**src/rtl/sccomp_run_ctrl_pkg.sv**
```systemverilog
// Shared types for the sccomp run controller: state encoding, command bundle, defaults.
// Latency: none (types, constants and one pure function only).
// Backpressure: not applicable.
package sccomp_ctrl_pkg;

  localparam int ST_W         = 2;
  localparam int DEF_NREGS    = 32;
  localparam int DEF_SEL_W    = 5;
  localparam int DEF_IDLE_SEL = 7;

  typedef enum logic [ST_W-1:0] {
    ST_HALT = 2'b00,
    ST_RUN  = 2'b01,
    ST_STEP = 2'b10,
    ST_SCAN = 2'b11
  } state_e;

  typedef struct packed {
    logic halt;
    logic step;
    logic run;
    logic scan;
  } cmd_t;

  // Where HALT goes for a given set of same-cycle commands (halt > step > run > scan).
  function automatic state_e halt_next(input cmd_t c);
    if (c.halt) return ST_HALT;
    if (c.step) return ST_STEP;
    if (c.run)  return ST_RUN;
    if (c.scan) return ST_SCAN;
    return ST_HALT;
  endfunction

endpackage

```
**src/rtl/sccomp_run_ctrl_if.sv**
```systemverilog
// Control/debug bundle between the board side, sccomp and the run controller.
// Latency: wires only.
// Backpressure: scan_valid/scan_ready handshake; optional breakpoint signals under SCCOMP_RUN_CTRL_BREAKPOINT_EN.
interface sccomp_run_ctrl_if #(
  parameter int SEL_W = 5
);
  logic             cmd_run;
  logic             cmd_halt;
  logic             cmd_step;
  logic             cmd_scan;
  logic [31:0]      pc_in;
  logic             cpu_ce;
  logic [SEL_W-1:0] reg_sel;
  logic [31:0]      reg_data;
  logic             scan_valid;
  logic             scan_ready;
  logic [SEL_W-1:0] scan_idx;
  logic [31:0]      scan_data;
  logic [1:0]       state;
  logic [31:0]      retired;
`ifdef SCCOMP_RUN_CTRL_BREAKPOINT_EN
  logic             bp_en;
  logic [31:0]      bp_addr;
  logic             bp_hit;

  modport master (
    input  cmd_run, cmd_halt, cmd_step, cmd_scan, pc_in, reg_data, scan_ready, bp_en, bp_addr,
    output cpu_ce, reg_sel, scan_valid, scan_idx, scan_data, state, retired, bp_hit
  );
  modport slave (
    output cmd_run, cmd_halt, cmd_step, cmd_scan, pc_in, reg_data, scan_ready, bp_en, bp_addr,
    input  cpu_ce, reg_sel, scan_valid, scan_idx, scan_data, state, retired, bp_hit
  );
`else
  modport master (
    input  cmd_run, cmd_halt, cmd_step, cmd_scan, pc_in, reg_data, scan_ready,
    output cpu_ce, reg_sel, scan_valid, scan_idx, scan_data, state, retired
  );
  modport slave (
    output cmd_run, cmd_halt, cmd_step, cmd_scan, pc_in, reg_data, scan_ready,
    input  cpu_ce, reg_sel, scan_valid, scan_idx, scan_data, state, retired
  );
`endif
endinterface

```
**src/rtl/sccomp_run_ctrl_scanner.sv**
```systemverilog
// sccomp_reg_scanner: walks register indices 0..NREGS-1, capturing each into a held beat.
// Latency: capture edge sets valid, so a beat appears 1 cycle after its capture cycle; one beat per 2 cycles.
// Backpressure: beat (valid/idx/data) held stable until ready; abort drops the beat and rewinds to index 0.
module sccomp_reg_scanner
  import sccomp_ctrl_pkg::*;
#(
  parameter int NREGS = DEF_NREGS,
  parameter int SEL_W = DEF_SEL_W
) (
  input  logic             clk,
  input  logic             rst,
  input  logic             i_active,
  input  logic             i_abort,
  input  logic [31:0]      i_reg_data,
  input  logic             i_ready,
  output logic             o_valid,
  output logic [SEL_W-1:0] o_idx,
  output logic [31:0]      o_data,
  output logic             o_done
);
  localparam logic [SEL_W-1:0] LAST_IDX = SEL_W'(NREGS - 1);

  logic             r_valid;
  logic [SEL_W-1:0] r_idx;
  logic [31:0]      r_data;
  logic             w_hs;
  logic             w_last;

  assign w_hs   = r_valid && i_ready;
  assign w_last = (r_idx == LAST_IDX);
  assign o_done = i_active && w_hs && w_last;

  // Alternate capture and present; abort wins over any handshake in the same cycle.
  always_ff @(posedge clk or posedge rst) begin
    if (rst) begin
      r_valid <= 1'b0;
      r_idx   <= '0;
      r_data  <= '0;
    end else if (i_abort) begin
      r_valid <= 1'b0;
      r_idx   <= '0;
    end else if (i_active) begin
      if (!r_valid) begin
        r_valid <= 1'b1;
        r_data  <= i_reg_data;
      end else if (i_ready) begin
        r_valid <= 1'b0;
        r_idx   <= w_last ? '0 : r_idx + 1'b1;
      end
    end
  end

  assign o_valid = r_valid;
  assign o_idx   = r_idx;
  assign o_data  = r_data;

endmodule

```
**src/rtl/sccomp_run_ctrl.sv**
```systemverilog
// sccomp_run_ctrl: run/halt/single-step sequencer for sccomp plus register-dump scanner front end.
// Latency: cpu_ce combinational from state; commands act on the next edge; scan beat 1 cycle after capture.
// Backpressure: scan beats held until scan_ready. Macro SCCOMP_RUN_CTRL_BREAKPOINT_EN adds PC breakpoint.
module sccomp_run_ctrl
  import sccomp_ctrl_pkg::*;
#(
  parameter int NREGS    = DEF_NREGS,
  parameter int SEL_W    = DEF_SEL_W,
  parameter int IDLE_SEL = DEF_IDLE_SEL
) (
  input  logic              clk,
  input  logic              rstn,
  sccomp_run_ctrl_if.master bus
);
  state_e           r_state;
  state_e           w_state_nxt;
  cmd_t             w_cmd;
  logic             w_ce;
  logic             w_bp_gate;
  logic             w_scan_active;
  logic             w_scan_abort;
  logic             w_scan_done;
  logic [SEL_W-1:0] w_scan_idx;
  logic [31:0]      r_retired;

  assign w_cmd = '{halt: bus.cmd_halt, step: bus.cmd_step, run: bus.cmd_run, scan: bus.cmd_scan};

`ifdef SCCOMP_RUN_CTRL_BREAKPOINT_EN
  logic r_run_first;

  // The first RUN cycle after leaving HALT ignores a match so resuming at the breakpoint PC makes progress.
  always_ff @(posedge clk or posedge rstn) begin
    if (rstn) r_run_first <= 1'b0;
    else      r_run_first <= (r_state != ST_RUN) && (w_state_nxt == ST_RUN);
  end

  assign w_bp_gate  = bus.bp_en && (bus.pc_in == bus.bp_addr) && !r_run_first;
  assign bus.bp_hit = (r_state == ST_RUN) && w_bp_gate;
`else
  assign w_bp_gate = 1'b0;
`endif

  // State register.
  always_ff @(posedge clk or posedge rstn) begin
    if (rstn) r_state <= ST_HALT;
    else      r_state <= w_state_nxt;
  end

  // Next state, clock-enable and scan abort; unlisted commands for a state fall through ignored.
  always_comb begin
    w_state_nxt  = r_state;
    w_ce         = 1'b0;
    w_scan_abort = 1'b0;
    unique case (r_state)
      ST_HALT: w_state_nxt = halt_next(w_cmd);
      ST_RUN: begin
        // A breakpoint match blocks the instruction at that PC from retiring.
        w_ce = !w_bp_gate;
        if (w_cmd.halt || w_bp_gate) w_state_nxt = ST_HALT;
      end
      ST_STEP: begin
        w_ce        = 1'b1;
        w_state_nxt = ST_HALT;
      end
      ST_SCAN: begin
        if (w_cmd.halt) begin
          w_scan_abort = 1'b1;
          w_state_nxt  = ST_HALT;
        end else if (w_scan_done) begin
          w_state_nxt = ST_HALT;
        end
      end
      default: w_state_nxt = ST_HALT;
    endcase
  end

  // Retired-instruction counter; wraps naturally, cleared only by reset.
  always_ff @(posedge clk or posedge rstn) begin
    if (rstn)      r_retired <= '0;
    else if (w_ce) r_retired <= r_retired + 32'd1;
  end

  assign w_scan_active = (r_state == ST_SCAN);

  sccomp_reg_scanner #(
    .NREGS (NREGS),
    .SEL_W (SEL_W)
  ) u_scanner (
    .clk        (clk),
    .rst        (rstn),
    .i_active   (w_scan_active),
    .i_abort    (w_scan_abort),
    .i_reg_data (bus.reg_data),
    .i_ready    (bus.scan_ready),
    .o_valid    (bus.scan_valid),
    .o_idx      (w_scan_idx),
    .o_data     (bus.scan_data),
    .o_done     (w_scan_done)
  );

  assign bus.cpu_ce   = w_ce;
  assign bus.reg_sel  = w_scan_active ? w_scan_idx : SEL_W'(IDLE_SEL);
  assign bus.scan_idx = w_scan_idx;
  assign bus.state    = r_state;
  assign bus.retired  = r_retired;

endmodule

```
**src/flat_wrapper.sv**
```systemverilog
// flat-port wrapper written by rule: the top's interface ports become plain ports
module sccomp_run_ctrl_flat import sccomp_ctrl_pkg::*;
#(
  parameter int NREGS    = DEF_NREGS,
  parameter int SEL_W    = DEF_SEL_W,
  parameter int IDLE_SEL = DEF_IDLE_SEL
)
  (clk, rstn, bus_cmd_run, bus_cmd_halt, bus_cmd_step, bus_cmd_scan, bus_pc_in, bus_reg_data, bus_scan_ready, bus_cpu_ce, bus_reg_sel, bus_scan_valid, bus_scan_idx, bus_scan_data, bus_state, bus_retired);
  sccomp_run_ctrl_if #(.SEL_W(SEL_W)) bus_i ();
  input  logic clk;
  input  logic rstn;
  input wire logic [$bits(bus_i.cmd_run)-1:0] bus_cmd_run;
  input wire logic [$bits(bus_i.cmd_halt)-1:0] bus_cmd_halt;
  input wire logic [$bits(bus_i.cmd_step)-1:0] bus_cmd_step;
  input wire logic [$bits(bus_i.cmd_scan)-1:0] bus_cmd_scan;
  input wire logic [$bits(bus_i.pc_in)-1:0] bus_pc_in;
  input wire logic [$bits(bus_i.reg_data)-1:0] bus_reg_data;
  input wire logic [$bits(bus_i.scan_ready)-1:0] bus_scan_ready;
  output wire logic [$bits(bus_i.cpu_ce)-1:0] bus_cpu_ce;
  output wire logic [$bits(bus_i.reg_sel)-1:0] bus_reg_sel;
  output wire logic [$bits(bus_i.scan_valid)-1:0] bus_scan_valid;
  output wire logic [$bits(bus_i.scan_idx)-1:0] bus_scan_idx;
  output wire logic [$bits(bus_i.scan_data)-1:0] bus_scan_data;
  output wire logic [$bits(bus_i.state)-1:0] bus_state;
  output wire logic [$bits(bus_i.retired)-1:0] bus_retired;
  assign bus_i.cmd_run = bus_cmd_run;
  assign bus_i.cmd_halt = bus_cmd_halt;
  assign bus_i.cmd_step = bus_cmd_step;
  assign bus_i.cmd_scan = bus_cmd_scan;
  assign bus_i.pc_in = bus_pc_in;
  assign bus_i.reg_data = bus_reg_data;
  assign bus_i.scan_ready = bus_scan_ready;
  assign bus_cpu_ce = bus_i.cpu_ce;
  assign bus_reg_sel = bus_i.reg_sel;
  assign bus_scan_valid = bus_i.scan_valid;
  assign bus_scan_idx = bus_i.scan_idx;
  assign bus_scan_data = bus_i.scan_data;
  assign bus_state = bus_i.state;
  assign bus_retired = bus_i.retired;
  sccomp_run_ctrl #(.NREGS(NREGS), .SEL_W(SEL_W), .IDLE_SEL(IDLE_SEL)) u_core (.clk(clk), .rstn(rstn), .bus(bus_i));
endmodule
```
**config.mk**
```make
export PLATFORM = ihp-sg13g2
export DESIGN_NAME = sccomp_run_ctrl_flat
export DESIGN_NICKNAME = d
export VERILOG_FILES = /design/src/rtl/sccomp_run_ctrl_pkg.sv /design/src/rtl/sccomp_run_ctrl_if.sv /design/src/rtl/sccomp_run_ctrl_scanner.sv /design/src/rtl/sccomp_run_ctrl.sv /design/src/flat_wrapper.sv
export SDC_FILE = /design/constraint.sdc
export NUM_CORES = 1
export LEC_CHECK = 0
export BUFFER_PORTS_ARGS = -buffer_cell sg13g2_buf_4
export CAP_MARGIN = 20
export CELL_PAD_IN_SITES_DETAIL_PLACEMENT = 0
export CELL_PAD_IN_SITES_GLOBAL_PLACEMENT = 1
export CORE_ASPECT_RATIO = 0.7
export CORE_MARGIN = 17
export CORE_UTILIZATION = 41
export DETAILED_ROUTE_END_ITERATION = 8
export PLACE_DENSITY = 0.89
export RECOVER_POWER = 50
export REMOVE_ABC_BUFFERS = 1
export SLEW_MARGIN = 25
export SYNTH_ARGS = -nofsm -noshare
export SYNTH_HDL_FRONTEND = slang
export SYNTH_HIERARCHICAL = 1
export SYNTH_SLANG_ARGS = --single-unit
```
**constraint.sdc**
```tcl
create_clock -name clk -period 3.2 [get_ports clk]
set_input_delay 0.64 -clock clk [delete_from_list [all_inputs] [get_ports clk]]
set_output_delay 0.64 -clock clk [all_outputs]
set_load 0.02 [all_outputs]
```
**ihp-sg13g2_excerpts/config.mk**
```make
# Excerpt of ihp-sg13g2/config.mk
# A value set with ?= is a default, which the design's own settings replace.
export DONT_USE_CELLS += \
sg13g2_lgcp_1 \
sg13g2_sighold \
sg13g2_slgcp_1 \
sg13g2_dfrbp_2
export IO_PLACER_V ?= Metal2
export IO_PLACER_H ?= Metal3
export MIN_ROUTING_LAYER    ?= Metal2
export MAX_ROUTING_LAYER    ?= Metal5
```
**ihp-sg13g2_excerpts/tech.lef**
```lef
# Excerpt of ihp-sg13g2/lef/sg13g2_tech.lef
LAYER Metal1
  TYPE ROUTING ;
  DIRECTION HORIZONTAL ;
  PITCH 0.42 ;
  WIDTH 0.16 ;
END Metal1
LAYER Metal2
  TYPE ROUTING ;
  DIRECTION VERTICAL ;
  PITCH 0.48 ;
  WIDTH 0.20 ;
END Metal2
LAYER Metal3
  TYPE ROUTING ;
  DIRECTION HORIZONTAL ;
  PITCH 0.42 ;
  WIDTH 0.20 ;
END Metal3
LAYER Metal4
  TYPE ROUTING ;
  DIRECTION VERTICAL ;
  PITCH 0.48 ;
  WIDTH 0.20 ;
END Metal4
LAYER Metal5
  TYPE ROUTING ;
  DIRECTION HORIZONTAL ;
  PITCH 0.42 ;
  WIDTH 0.20 ;
END Metal5
# Excerpt of ihp-sg13g2/lef/sg13g2_stdcell.lef
SITE CoreSite
  CLASS CORE ;
  SIZE 0.48 BY 3.78 ;
END CoreSite
```
**ihp-sg13g2_excerpts/setRC.tcl**
```tcl
# Excerpt of ihp-sg13g2/setRC.tcl
# Resistance in kohm and capacitance in pF, per um of wire. Final timing uses extracted values instead.
set_layer_rc -layer Metal2 -resistance 2.53519E-03 -capacitance 1.69121E-04
set_layer_rc -layer Metal3 -resistance 1.54329E-03 -capacitance 1.82832E-04
set_layer_rc -layer Metal4 -resistance 6.31424E-04 -capacitance 1.66454E-04
set_layer_rc -layer Metal5 -resistance 6.84051E-04 -capacitance 8.57431E-05
set_wire_rc -signal -resistance 2.07259E-03 -capacitance 1.73072E-04
set_wire_rc -clock -resistance 2.48603E-03 -capacitance 1.44812E-04
```
**ihp-sg13g2_excerpts/cells.lib**
```liberty
/* Parts of the Liberty data used for synthesis and timing (excerpt, values as in the source). It
   holds, for a selection of cell families, the type with the most total area after synthesis (run
   1). Some cells of the worst setup path after synthesis (run 1) are included. Delay tables are
   given for some arcs of that path, cut to the rows and columns near its slews and loads. Of an
   arc's conditions, only those that set its delay on the path are kept. The other tables are
   samples, cut to their first index points. Everything else is left out. */
/* ihp-sg13g2/lib/sg13g2_stdcell_typ_1p20V_25C.lib */
library (sg13g2_stdcell_typ_1p20V_25C) {
  delay_model : table_lookup;
  capacitive_load_unit (1,pf);
  leakage_power_unit : "1pW";
  time_unit : "1ns";
  voltage_unit : "1V";
  input_threshold_pct_fall : 50;
  input_threshold_pct_rise : 50;
  nom_temperature : 25;
  nom_voltage : 1.2;
  output_threshold_pct_fall : 50;
  output_threshold_pct_rise : 50;
  slew_lower_threshold_pct_fall : 20;
  slew_lower_threshold_pct_rise : 20;
  slew_upper_threshold_pct_fall : 80;
  slew_upper_threshold_pct_rise : 80;
  operating_conditions (sg13g2_stdcell_typ_1p20V_25C) {
    process : 1;
    temperature : 25;
    voltage : 1.2;
  }
  lu_table_template (TIMING_DELAY_7x7ds1) {
    variable_1 : input_net_transition;
    variable_2 : total_output_net_capacitance;
  }
  power_lut_template (passive_POWER_7x1ds1) {
    variable_1 : input_transition_time;
  }
  cell (sg13g2_and2_1) {
    area : 9.072;
    pin (X) {
      direction : "output";
      function : "(A*B)";
      timing () {
        related_pin : "A";
        timing_sense : positive_unate;
        timing_type : combinational;
        cell_fall (TIMING_DELAY_7x7ds1) {
          index_1 ("0.0186, 0.0966, 0.174");
          index_2 ("0.001, 0.0234, 0.039");
          values ( \
            "0.0563805, 0.112298, 0.147222", \
            "0.0899375, 0.147249, 0.182314", \
            "0.110853, 0.169767, 0.205039" \
          );
        }
      }
    }
    pin (A) {
      direction : "input";
      capacitance : 0.00254256;
    }
    pin (B) {
      direction : "input";
      capacitance : 0.00253612;
    }
  }
  cell (sg13g2_buf_8) {
    area : 23.5872;
    cell_leakage_power : 692.69;
    pin (X) {
      direction : "output";
      function : "A";
      timing () {
        related_pin : "A";
        timing_sense : positive_unate;
        timing_type : combinational;
        cell_rise (TIMING_DELAY_7x7ds1) {
          index_1 ("0.174, 0.3294, 0.6408");
          index_2 ("0.001, 0.1872, 0.312");
          values ( \
            "0.118276, 0.194256, 0.23788", \
            "0.153844, 0.234287, 0.277558", \
            "0.202884, 0.292883, 0.335451" \
          );
        }
      }
    }
    pin (A) {
      direction : "input";
      capacitance : 0.00856578;
    }
  }
  cell (sg13g2_dfrbpq_1) {
    area : 48.9888;
    cell_leakage_power : 510.516;
    pin (Q) {
      direction : "output";
      function : "IQ";
    }
    pin (CLK) {
      direction : "input";
      capacitance : 0.00276968;
      internal_power () {
        rise_power (passive_POWER_7x1ds1) {
          index_1 ("0.0186, 0.0966, 0.174");
          values ( \
            "0.0110468, 0.0106605, 0.0106869" \
          );
        }
      }
    }
    pin (D) {
      direction : "input";
      capacitance : 0.00141962;
    }
    pin (RESET_B) {
      direction : "input";
      capacitance : 0.00508666;
    }
    ff (IQ,IQN) {
      clear : "RESET_B'";
      clocked_on : "CLK";
      next_state : "D";
    }
  }
  cell (sg13g2_mux2_1) {
    area : 18.144;
    cell_leakage_power : 246.339;
    pin (X) {
      direction : "output";
      function : "(!S*A0)+(S*A1)";
      timing () {
        related_pin : "S";
        timing_sense : negative_unate;
        timing_type : combinational;
        when : "(A0 * !A1)";
        cell_fall (TIMING_DELAY_7x7ds1) {
          index_1 ("0.0186, 0.0966");
          index_2 ("0.001, 0.0234");
          values ( \
            "0.138607, 0.204684", \
            "0.171992, 0.237997" \
          );
        }
      }
    }
    pin (A0) {
      direction : "input";
      capacitance : 0.00278055;
    }
    pin (A1) {
      direction : "input";
      capacitance : 0.00288461;
    }
    pin (S) {
      direction : "input";
      capacitance : 0.00505031;
    }
  }
  cell (sg13g2_nand4_1) {
    area : 10.8864;
    cell_leakage_power : 91.5718;
    pin (Y) {
      direction : "output";
      function : "!(A*B*C*D)";
    }
    pin (A) {
      direction : "input";
      capacitance : 0.00287103;
    }
    pin (B) {
      direction : "input";
      capacitance : 0.00301034;
    }
    pin (C) {
      direction : "input";
      capacitance : 0.00302907;
    }
    pin (D) {
      direction : "input";
      capacitance : 0.00299934;
    }
  }
  cell (sg13g2_nor3_2) {
    area : 16.3296;
    pin (Y) {
      direction : "output";
      function : "!(A+B+C)";
      timing () {
        related_pin : "A";
        timing_sense : negative_unate;
        timing_type : combinational;
        cell_rise (TIMING_DELAY_7x7ds1) {
          index_1 ("0.0186, 0.0966");
          index_2 ("0.001, 0.0468");
          values ( \
            "0.0698204, 0.274513", \
            "0.0948904, 0.301871" \
          );
        }
      }
    }
    pin (A) {
      direction : "input";
      capacitance : 0.00575969;
    }
    pin (B) {
      direction : "input";
      capacitance : 0.0057518;
    }
    pin (C) {
      direction : "input";
      capacitance : 0.00557185;
    }
  }
  cell (sg13g2_xnor2_1) {
    area : 14.5152;
    cell_leakage_power : 194.767;
    pin (Y) {
      direction : "output";
      function : "!(A^B)";
    }
    pin (A) {
      direction : "input";
      capacitance : 0.00562179;
    }
    pin (B) {
      direction : "input";
      capacitance : 0.00508831;
    }
  }
}
```
# After elaboration in Yosys (flattened, before gate mapping)
# Index checks and enable logic that the tools add are counted.
[op_classes]
add_sub_neg = 2
n_eq_ne = 6
mux = 37
bitwise = 2
reduce_logical = 11
[op_table]
columns = ["cell", "count"]
rows = [
  ["$add 32x1->32 const B", 1],
  ["$mux 5", 6],
  ["$mux 1", 20],
  ["$mux 2", 10],
  ["$pmux 2 s4", 1],
  ["$reduce_and 3->1", 2],
  ["$reduce_bool 2->1", 3],
  ["$add 5x1->5 const B", 1],
  ["$eq 5x5->1 const B", 1],
  ["$eq 2x2->1 const B", 2],
  ["$logic_and 1x1->1", 3],
  ["$ne 3x2->1 const B", 1],
  ["$eq 2x1->1 const B", 1],
  ["$logic_not 2->1", 1],
  ["$ne 2x2->1 const B", 1],
  ["$not 1->1", 2],
  ["$reduce_and 2->1", 1],
  ["$reduce_or 2->1", 1],
]
[word_totals]
regBits = 72
wordCells = 63

# Logic depth before layout (Yosys ltp)
# Gate-level depths: netlist (run 1).
[depth]
ltp_word = 16
depth_mapped = 7

# Modules after synthesis
# The synthesis (run 1) kept the hierarchy.
[by_module_without_submodules]
columns = ["module", "instances", "cells_per_inst", "area_per_inst_um2"]
rows = [
  ["sccomp_reg_scanner", 1, 100, 2799.6],
  ["sccomp_run_ctrl", 1, 135, 2772.4],
]

# Least setup slack after synthesis (run 1)
# Ideal clock, no wire load.
[synth_timing]
path_kind = "in2reg"
start = "in bus_cmd_halt"
end = "reg u_core.u_scanner.r_data[0] (netlist: u_core/u_scanner/o_data[0])"
setup_ns = 0.122
arrival_ns = 1.330
required_time_ns = 3.078
setup_slack_ns = 1.748
stages = 5
n_path_buf = 2
path_cell_list = "and2_1 > buf_8 > nor3_2 > buf_8 > mux2_1"
[synth_between]
elab_chain_len = 4
[synth_rtl]
columns = ["element", "line_no", "source"]
rows = [
  ["start: declaration", "flat_wrapper.sv:13", "input wire logic [$bits(bus_i.cmd_halt)-1:0] bus_cmd_halt;"],
  ["$mux 1", "sccomp_run_ctrl.sv:66", "if (w_cmd.halt) begin"],
  ["$mux 1", "sccomp_run_ctrl.sv:54", "unique case (r_state)"],
  ["$not 1->1 (no source line)", "-", ""],
  ["$reduce_and 3->1 (no source line)", "-", ""],
  ["end signal: assignment", "sccomp_run_ctrl_scanner.sv:45", "r_data <= i_reg_data;"],
  ["end: declaration", "sccomp_run_ctrl_scanner.sv:25", "logic [31:0] r_data;"],
]
# Every way passes these cells.
# A chain may end at the register's enable or synchronous reset.

# Worst setup path after layout (run 1)
[layout_timing]
start = "reg u_core.r_state[1] (netlist: u_core/bus.state[1])"
end = "reg u_core.u_scanner.r_data[25] (netlist: u_core/u_scanner/o_data[25])"
[layout_between]
elab_chain_len = 4
[layout_rtl]
columns = ["element", "line_no", "source"]
rows = [
  ["start: declaration", "sccomp_run_ctrl.sv:15", "state_e r_state;"],
  ["start signal: assignment", "sccomp_run_ctrl.sv:46", "else r_state <= w_state_nxt;"],
  ["$eq 2x2->1 (*)", "sccomp_run_ctrl.sv:54, sccomp_run_ctrl.sv:83", ""],
  ["$mux 1", "sccomp_run_ctrl.sv:54", ""],
  ["$not 1->1 (no source line)", "-", ""],
  ["$reduce_and 3->1 (no source line) (*)", "-", ""],
]
# Mark *: on every way between the ends. The rest lies on a longest branch, timed or not.

# Use of the excerpt's cells after synthesis (run 1)
[synth_cells_by_type]
columns = ["lib_cell", "count", "area_um2"]
rows = [
  ["dfrbpq_1", 72, 3527.2],
  ["mux2_1", 31, 562.5],
  ["xnor2_1", 23, 333.8],
  ["nand4_1", 9, 98.0],
  ["buf_8", 4, 94.3],
  ["and2_1", 8, 72.6],
  ["nor3_2", 3, 49.0],
  ["types not in the excerpt (20)", 85, 834.6],
  ["all cells", 235, 5572.0],
]

# Worst setup path after synthesis (run 1), arc by arc
# Ideal clock, no wire load.
[synth_launch]
path_kind = "in2reg"
port_arrival_ns = 0.6400
[synth_path_arcs]
columns = ["lib_cell", "pins", "edges", "input_transition_ns", "load_pF", "cell_delay_ns"]
rows = [
  ["and2_1", "A to X", "fall to fall", 0.0000, 0.0084, 0.0668],
  ["buf_8", "A to X", "fall to fall", 0.0384, 0.0261, 0.0814],
  ["nor3_2", "A to Y", "fall to rise", 0.0260, 0.0363, 0.2301],
  ["buf_8", "A to X", "rise to rise", 0.2608, 0.0510, 0.1592],
  ["mux2_1", "S to X", "rise to fall", 0.0484, 0.0014, 0.1526],
]
[synth_path_end]
arrival_ns = 1.3301
required_time_ns = 3.0779
setup_slack_ns = 1.7478

==> results.toml, run 1 <==
[run_status]
status = "finished, violations left"
failed_checks = "fanout limit"

[min_path]
min_path_type = "reg2reg"
hold_start = "u_core/bus.retired[31]"
hold_depth = 1
worst_hold_path.endpoint = "u_core/bus.retired[31]"

[global_route]
track_usage = 0.0662
grt-ovfl-total = 0
grt_max_degree = 17
antenna_found_initial = 0
grt_pass1_vias = 2286
grt_pass1_wl_um = 16700

[finish]
mostFrequentLayoutCells = "80 x buf_4, 72 x dfrbpq_1, 49 x buf_1"
drive_above_1_share = 0.260
syn_to_final_growth_pct = 39.2
antenna_cells = 0
nNetsFinal = 449
layout_commonest_cell = "buf_4"

[clock_network]
clockBufferDepth = 2
cts_buffers = 17
clockRootBuffer = "buf_8"
h-tree-depth = 4
path_clk_slew_ns = 0.03
cts_setup_buffers = 0
cts_tree = "done"
ctsResizeCount = 0
cts_sinks = 72
hold_buffers = 0
clk-insertion-delay-late_ns = 0.29

[logic_synthesis]
synth_compound_area_frac = 0.0156
yosysSeqAreaShare = 0.633
synth_xor_xnor_area_share = 0.0912
synthCells = 235
synth_area_per_cell_um2 = 23.7
synth.distinct_cells = 27
yosys.area_share.simple = 0.121
syn_area_um2 = 5570
synthMuxAreaShare = 0.108
ys_warn_count = 5
ys_seq_elements = 72
synth_comb_area_leader = "simple AND/OR/NAND/NOR gates"

[floorplan]
io_pins = 149
core_um2 = 13100
tap_cells = 0
start_util = 0.425
std_cell_rows = 25
dieArea_um2 = 22800
dieWidth_um = 173
die_h_um = 132

[placed_design]
dpl_worst_slack_ns = 1.26
port_buffers = 116
dpl.hpwl_um = 8700
gp_congestion = 0.504

[timing]
fin_worst_skew_ns = 0.00519
final.setup.worst_slack_ns = 1.38
slew_headroom = 0.837
rsz0062_at_grt = "no"
tns_ns = 0
tightest_slew_ns = 0.408
hold_viol = 0
fin_hold_ws_ns = 0.273
layout_worst_path_cycle_share = 0.569
max_freq_mhz = 549
drv_fanout = 1
slew_violations = 0
setup_viol = 0
finalCriticalPeriod_ns = 1.82

[worst_setup_path]
r2r-start = "u_core/bus.state[1]"
worstSetupStartpointType = "flip-flop"
critical_path_arrival_ns = 1.99
worst-setup-path-type = "reg2reg"
rr_worst_depth = 7
r2r_end = "u_core/u_scanner/o_data[25]"
cp_cell_sequence = "and2_1, buf_1, inv_1, nor3_1, buf_1, buf_1, mux2_2"
crit_top_cell = "buf_1"
max_stage_delay_ns = 0.33
crit_fanout = 8
cp.required_ns = 3.37
r2r_slack_ns = 1.38
cp_slowest_cell = "nor3_1"
critPathCaptureType = "flip-flop"

[drt]
wl_per_cell_um = 28.4
drtAntennaViolNets = 0
drc = 0
vias = 2130
first_iter_violations = 98
routed_wl_um = 10900
vias_per_cell = 5.55
first_pass_iters = 4

[flow_run]
maxCapViolations = 0

[power]
power_density_nw_per_um2 = 426
power_leakage_uw = 0.405
ir_drop_v = 0.00317
fin_total_pwr_uw = 3310
cells in the mapped netlist, drive strengths merged:
master  count  area, um^2
a21oi       4        36.3
a221oi      1        14.5
and2        9        83.5
and3        4        50.8
and4        2        29.0
buf         6         116
dfrbpq     72        3530
inv        10        54.4
mux2       33         602
nand2      11        87.1
nand2b      5        45.4
nand3       9        81.6
nand4       9        98.0
nor2       11        79.8
nor2b       2        18.1
nor3        5        67.1
nor4        1        10.9
o21ai       4        36.3
or3         2        25.4
xnor2      23         334
xor2       12         174
critical path: cells and delay by family, from the launching register on:
family	cells	cell delay [ns]
buffers and inverters	4	0.76
AND/OR/NAND/NOR	2	0.49
multiplexers	1	0.23
flip-flops	1	0.23
flip-flops by register name, summed over array words and instances (netlist names):
| register | cells |
|---|---|
| u_core/bus.state | 2 |
| u_core/u_scanner/o_data | 32 |
| u_core/u_scanner/o_idx | 5 |
| u_core/bus.retired | 32 |
| u_core/u_scanner/o_valid | 1 |
per-stage QoR:
step	instance area, um^2	std cells	utilization
floorplan	5460	229	-
detailed placement	7240	359	0.552
global route	7760	384	0.592
CTS	8030	384	0.613
global placement	7240	359	0.552
finish	7760	384	0.592
logic make-up (layout without fill, tap and decap cells):
| kind of cell | Yosys count | count (layout) |
|---|---|---|
| buffers and inverters | 16 | 165 |
| muxes | 33 | 33 |
| xor gates and xnor gates | 35 | 35 |
| AOI/OAI and AO/OA | 9 | 9 |
| and+or+nand+nor | 70 | 70 |
| DFF | 72 | 72 |
how the worst max path moves through the flow:
stage                             start                     endpoint
finish              u_core/bus.state[1]  u_core/u_scanner/o_data[25]
global route        u_core/bus.state[1]  u_core/u_scanner/o_data[31]
CTS                 u_core/bus.state[1]                   bus_cpu_ce
detailed placement         bus_cmd_halt  u_core/u_scanner/o_data[25]
global placement           bus_cmd_halt  u_core/u_scanner/o_data[25]
floorplan                  bus_cmd_halt  u_core/u_scanner/o_data[25]
power breakdown:
part | switching (uW) | internal [uW]
clock network | 307 | 754
logic | 300 | 270
registers | 107 | 1570
cell type report:
type | count | area, um^2
multi-input cells | 147 | 1850
clock inverters | 8 | 43.5
repair buffers | 130 | 1530
inverters | 10 | 54.4
flip-flops and latches | 72 | 3530
fillers | 646 | 5350
clock buffers | 17 | 749
per-layer routing:
layer,wire length [um],vias up,track usage
Metal3,4490,8,0.0967
Metal5,0,-,0
Metal4,44,0,0
Metal2,6370,975,0.179
Metal1,-,1147,-
No activity file was read; power rests on OpenSTA's default activity.
==> run 2: changes to the inputs <==
--- a/config.mk
+++ b/config.mk
@@ -11,9 +11,9 @@
 export CELL_PAD_IN_SITES_GLOBAL_PLACEMENT = 1
 export CORE_ASPECT_RATIO = 0.7
 export CORE_MARGIN = 17
-export CORE_UTILIZATION = 41
+export CORE_UTILIZATION = 35
 export DETAILED_ROUTE_END_ITERATION = 8
-export PLACE_DENSITY = 0.89
+export PLACE_DENSITY = 0.81
 export RECOVER_POWER = 50
 export REMOVE_ABC_BUFFERS = 1
 export SLEW_MARGIN = 25
==> constraint.sdc (replaced) <==
create_clock -name clk -period 1.6 [get_ports clk]
set_input_delay 0.32 -clock clk [delete_from_list [all_inputs] [get_ports clk]]
set_output_delay 0.32 -clock clk [all_outputs]
set_load 0.02 [all_outputs]
==> run 2 against run 1 <==
- the run still ends with fanout limit unresolved
- critical path depth shrank 3
- clock power grew 100%
- worst setup slack lost 1.2 ns
- die area grew 13%
- register-to-register slack lost 1.1 ns
- critical endpoint is now bus_reg_sel[3]
- largest cell class unchanged
==> results.toml, run 2 (synthesized netlist as in run 1, its figures left out) <==
[flow_run]
maxCapViolations = 0

[timing]
tns_ns = 0
slew_headroom = 0.896
layout_worst_path_cycle_share = 0.874
drv_fanout = 1
tightest_slew_ns = 0.261
rsz0062_at_grt = "no"
setup_viol = 0
max_freq_mhz = 715
fin_worst_skew_ns = 0.00317
finalCriticalPeriod_ns = 1.40
hold_viol = 0
slew_violations = 0

[run_status]
status = "finished, violations left"
failed_checks = "fanout limit"

[worst_setup_path]
cp.required_ns = 1.28
worst-setup-path-type = "reg2out"
critical_path_arrival_ns = 1.08
critPathCaptureType = "output pin"
worstSetupStartpointType = "flip-flop"
crit_fanout = 6

[clock_network]
clk-insertion-delay-late_ns = 0.29
clockRootBuffer = "buf_8"
cts_tree = "done"
clockBufferDepth = 2
ctsResizeCount = 0
cts_sinks = 72
cts_setup_buffers = 0
hold_buffers = 0
path_clk_slew_ns = 0.03
cts_buffers = 17
h-tree-depth = 4

[global_route]
track_usage = 0.0608
grt_pass1_vias = 2409
grt_max_degree = 17
grt-ovfl-total = 0
antenna_found_initial = 0
grt_pass1_wl_um = 17100

[drt]
drc = 0
routed_wl_um = 11200
first_iter_violations = 81
wl_per_cell_um = 28.5
vias_per_cell = 5.42
drtAntennaViolNets = 0
first_pass_iters = 4
vias = 2120

[power]
power_density_nw_per_um2 = 843
power_leakage_uw = 0.536
ir_drop_v = 0.0122

[placed_design]
gp_congestion = 0.587
port_buffers = 116
dpl.cell_count = 366
dpl.hpwl_um = 8940

[floorplan]
io_pins = 149
tap_cells = 0
start_util = 0.363
std_cell_rows = 27
core_um2 = 15300
dieArea_um2 = 25800
die_h_um = 140
dieWidth_um = 185

[finish]
antenna_cells = 0
instances_no_fill = 391
layout_commonest_cell = "buf_4"
nNetsFinal = 456
drive_above_1_share = 0.274
mostFrequentLayoutCells = "80 x buf_4, 72 x dfrbpq_1, 53 x buf_1"
syn_to_final_growth_pct = 41.1

[min_path]
min_path_type = "in2reg"
## run 2: stage by stage
| step | util | cell area (um^2) | total power (uW) | hold WS, ns | worst slack [ns] |
|---|---|---|---|---|---|
| 2_1_floorplan | - | 5460 | 3970 | 0.316 | -0.232 |
| 3_3_place_gp | 0.478 | 7330 | 4790 | 0.271 | 0.270 |
| 3_5_place_dp | 0.478 | 7330 | 4810 | 0.275 | 0.246 |
| 4_1_cts | 0.530 | 8120 | 6950 | 0.150 | 0.180 |
| 5_1_grt | 0.513 | 7860 | 6880 | 0.150 | 0.107 |
| 6_report | 0.513 | 7860 | 6630 | 0.165 | 0.202 |
## run 2: worst paths after layout
path	depth (start not counted)	slack, ns	to	start
hold reg to reg	1	0.27	u_core/bus.retired[31]	u_core/bus.retired[31]
setup / recovery	4	0.20	bus_reg_sel[3]	u_core/bus.state[1]
setup reg to reg	6	0.27	u_core/u_scanner/o_data[4]	u_core/bus.state[1]
hold / removal	2	0.16	u_core/bus.state[1]	bus_cmd_halt
min in group asynchronous	2	0.50	u_core/u_scanner/o_data[19]	rstn
max in group asynchronous	3	0.76	u_core/bus.retired[5]	rstn
## run 2: routing by layer
metal | wire length [um] | vias to the layer above | global-route usage | share of wire
Metal5 | 0 | - | 0 | 0
Metal4 | 29 | 0 | 0 | 0.0026
Metal3 | 5940 | 10 | 0.117 | 0.53
Metal2 | 5190 | 949 | 0.127 | 0.46
Metal1 | - | 1161 | - | -
## run 2: final cells by class
| class | instances | area [um^2] |
|---|---|---|
| Timing Repair Buffer | 137 | 1620 |
| Fill cell | 827 | 7470 |
| Inverter | 10 | 54.4 |
| Multi-Input combinational cell | 147 | 1870 |
| Clock buffer | 17 | 749 |
| Clock inverter | 8 | 43.5 |
| Sequential cell | 72 | 3530 |
## run 2: worst max-delay path: stages, from the launching register on
cell and delay, ns:
dfrbpq_1 0.24, and2_1 0.17, buf_1 0.16, and2_1 0.12, buf_4 0.10
## run 2: power by group
group	switching, uW	internal [uW]	total, uW
combinational	600	545	1140
clock	616	1510	2120
sequential	218	3140	3360
total	1430	5190	6630
==> run 3: changes to the inputs <==
--- a/config.mk
+++ b/config.mk
@@ -7,14 +7,11 @@
 export LEC_CHECK = 0
 export BUFFER_PORTS_ARGS = -buffer_cell sg13g2_buf_4
 export CAP_MARGIN = 20
-export CELL_PAD_IN_SITES_DETAIL_PLACEMENT = 0
-export CELL_PAD_IN_SITES_GLOBAL_PLACEMENT = 1
 export CORE_ASPECT_RATIO = 0.7
 export CORE_MARGIN = 17
-export CORE_UTILIZATION = 35
+export CORE_UTILIZATION = 44
 export DETAILED_ROUTE_END_ITERATION = 8
 export PLACE_DENSITY = 0.81
-export RECOVER_POWER = 50
 export REMOVE_ABC_BUFFERS = 1
 export SLEW_MARGIN = 25
 export SYNTH_ARGS = -nofsm -noshare
==> run 3 against run 2 <==
- the run still ends with fanout limit unresolved
- sequential power barely moved
- utilization rose by 13 points
- worst setup slack got worse by 0.045 ns
- count of clock-buffer cells in the layout did not move
- register-to-register slack improved by 0.03 ns
- clock skew fell by 0.0010 ns
- clock power fell by 42%
==> results.toml, run 3 (synthesized netlist as in run 1, its figures left out) <==
[timing]
fin_worst_skew_ns = 0.00212
setup_viol = 0
slew_violations = 0
max_freq_mhz = 693
rsz0062_at_grt = "no"
layout_worst_path_cycle_share = 0.902
finalCriticalPeriod_ns = 1.44
final.setup.worst_slack_ns = 0.157
slew_headroom = 0.878
hold_viol = 0
tightest_slew_ns = 0.307
tns_ns = 0
drv_fanout = 1

[flow_run]
maxCapViolations = 0

[global_route]
grt-ovfl-total = 0
track_usage = 0.0709
grt_pass1_wl_um = 16500
grt_pass1_vias = 2402
grt_max_degree = 17
antenna_found_initial = 0

[worst_setup_path]
startpoint = "u_core/bus.state[1]"
rr_worst_depth = 5
worstSetupStartpointType = "flip-flop"
critPathCaptureType = "output pin"
r2r-start = "u_core/bus.state[1]"
critical_path_arrival_ns = 1.12
worst-setup-path-type = "reg2out"
cp.required_ns = 1.28
crit_fanout = 6

[drt]
first_iter_violations = 65
drc = 0
vias_per_cell = 5.41
first_pass_iters = 4
routed_wl_um = 10800
drtAntennaViolNets = 0
wl_metal4_um = 18
wl_per_cell_um = 27.8
wl_metal3_um = 5550
vias = 2106
wl_metal2_um = 5230

[clock_network]
clockBufferDepth = 2
cts_setup_buffers = 0
clockRootBuffer = "buf_4"
path_clk_slew_ns = 0.03
ctsResizeCount = 0
cts_sinks = 72
cts_tree = "done"
cts_buffers = 17
hold_buffers = 0
h-tree-depth = 4
clk-insertion-delay-late_ns = 0.33

[finish]
fillers = 565
mostFrequentLayoutCells = "118 x buf_4, 72 x dfrbpq_1, 31 x mux2_1"
seq_area_um2 = 3530
multi_input_area_um2 = 1870
drive_above_1_share = 0.373
antenna_cells = 0
layout_commonest_cell = "buf_4"
syn_to_final_growth_pct = 39.4
nNetsFinal = 454
final_core_util = 0.639
final_cell_area_um2 = 7770

[run_status]
failed_checks = "fanout limit"
status = "finished, violations left"

[power]
ir_drop_v = 0.0312
power_density_nw_per_um2 = 772
fin_total_pwr_uw = 6000
power_leakage_uw = 0.346

[floorplan]
tap_cells = 0
std_cell_rows = 24
io_pins = 149
dieWidth_um = 169
core_um2 = 12100
dieArea_um2 = 21600
start_util = 0.459
die_h_um = 128

[placed_design]
dpl.hpwl_um = 8890
port_buffers = 116
dpl_worst_slack_ns = 0.286
placedInstanceArea_um2 = 7330
gp_congestion = 0.592

[min_path]
hold_start = "bus_cmd_halt"
hold_depth = 2
min_path_type = "in2reg"
==> run 3: cell types whose count changed in the layout (fill, tap and decap cells not counted), sizes merged <==
cell         before  now
buf             153  152
dlygate4sd2       1    0
==> run 3: where the power goes <==
part	switching [uW]	total (uW)	internal (uW)
Combinational	587	1380	789
Sequential	245	3380	3140
Clock	474	1240	767
Total	1310	6000	4690
==> run 3: stage by stage <==
step	instances	hold WS [ns]
after global routing	389	0.0890
final	389	0.119
after global placement	364	0.270
after detailed placement	364	0.281
after CTS	389	0.0993
after floorplan	229	0.316
==> run 3: layout make-up <==
cell class,count,area share
clock buffer,17,0.0504
clock inverter,8,0.00560
inverter,10,0.00701
multi-input combinational,147,0.241
sequential,72,0.454
timing repair buffer,135,0.242
==> run 3: per-layer routing <==
metal	up-vias	global-route usage	part of all wire
Metal5	-	0	0
Metal4	0	0	0.0017
Metal3	8	0.129	0.51
Metal2	940	0.157	0.48
Metal1	1158	-	-
==> run 3: final timing paths <==
kind | slack (ns) | end
setup / recovery | 0.16 | bus_reg_sel[4]
hold / removal | 0.12 | u_core/bus.state[1]
setup reg to reg | 0.30 | u_core/bus.retired[10]
hold reg to reg | 0.29 | u_core/bus.retired[31]
max in group asynchronous | 0.96 | u_core/u_scanner/o_data[19]
min in group asynchronous | 0.30 | u_core/bus.retired[16]
==> run 3: critical path, cell delays in order (launching register included) <==
cell and delay, ns:
dfrbpq_1 0.24, and2_1 0.18, buf_1 0.16, and2_1 0.12, buf_4 0.10
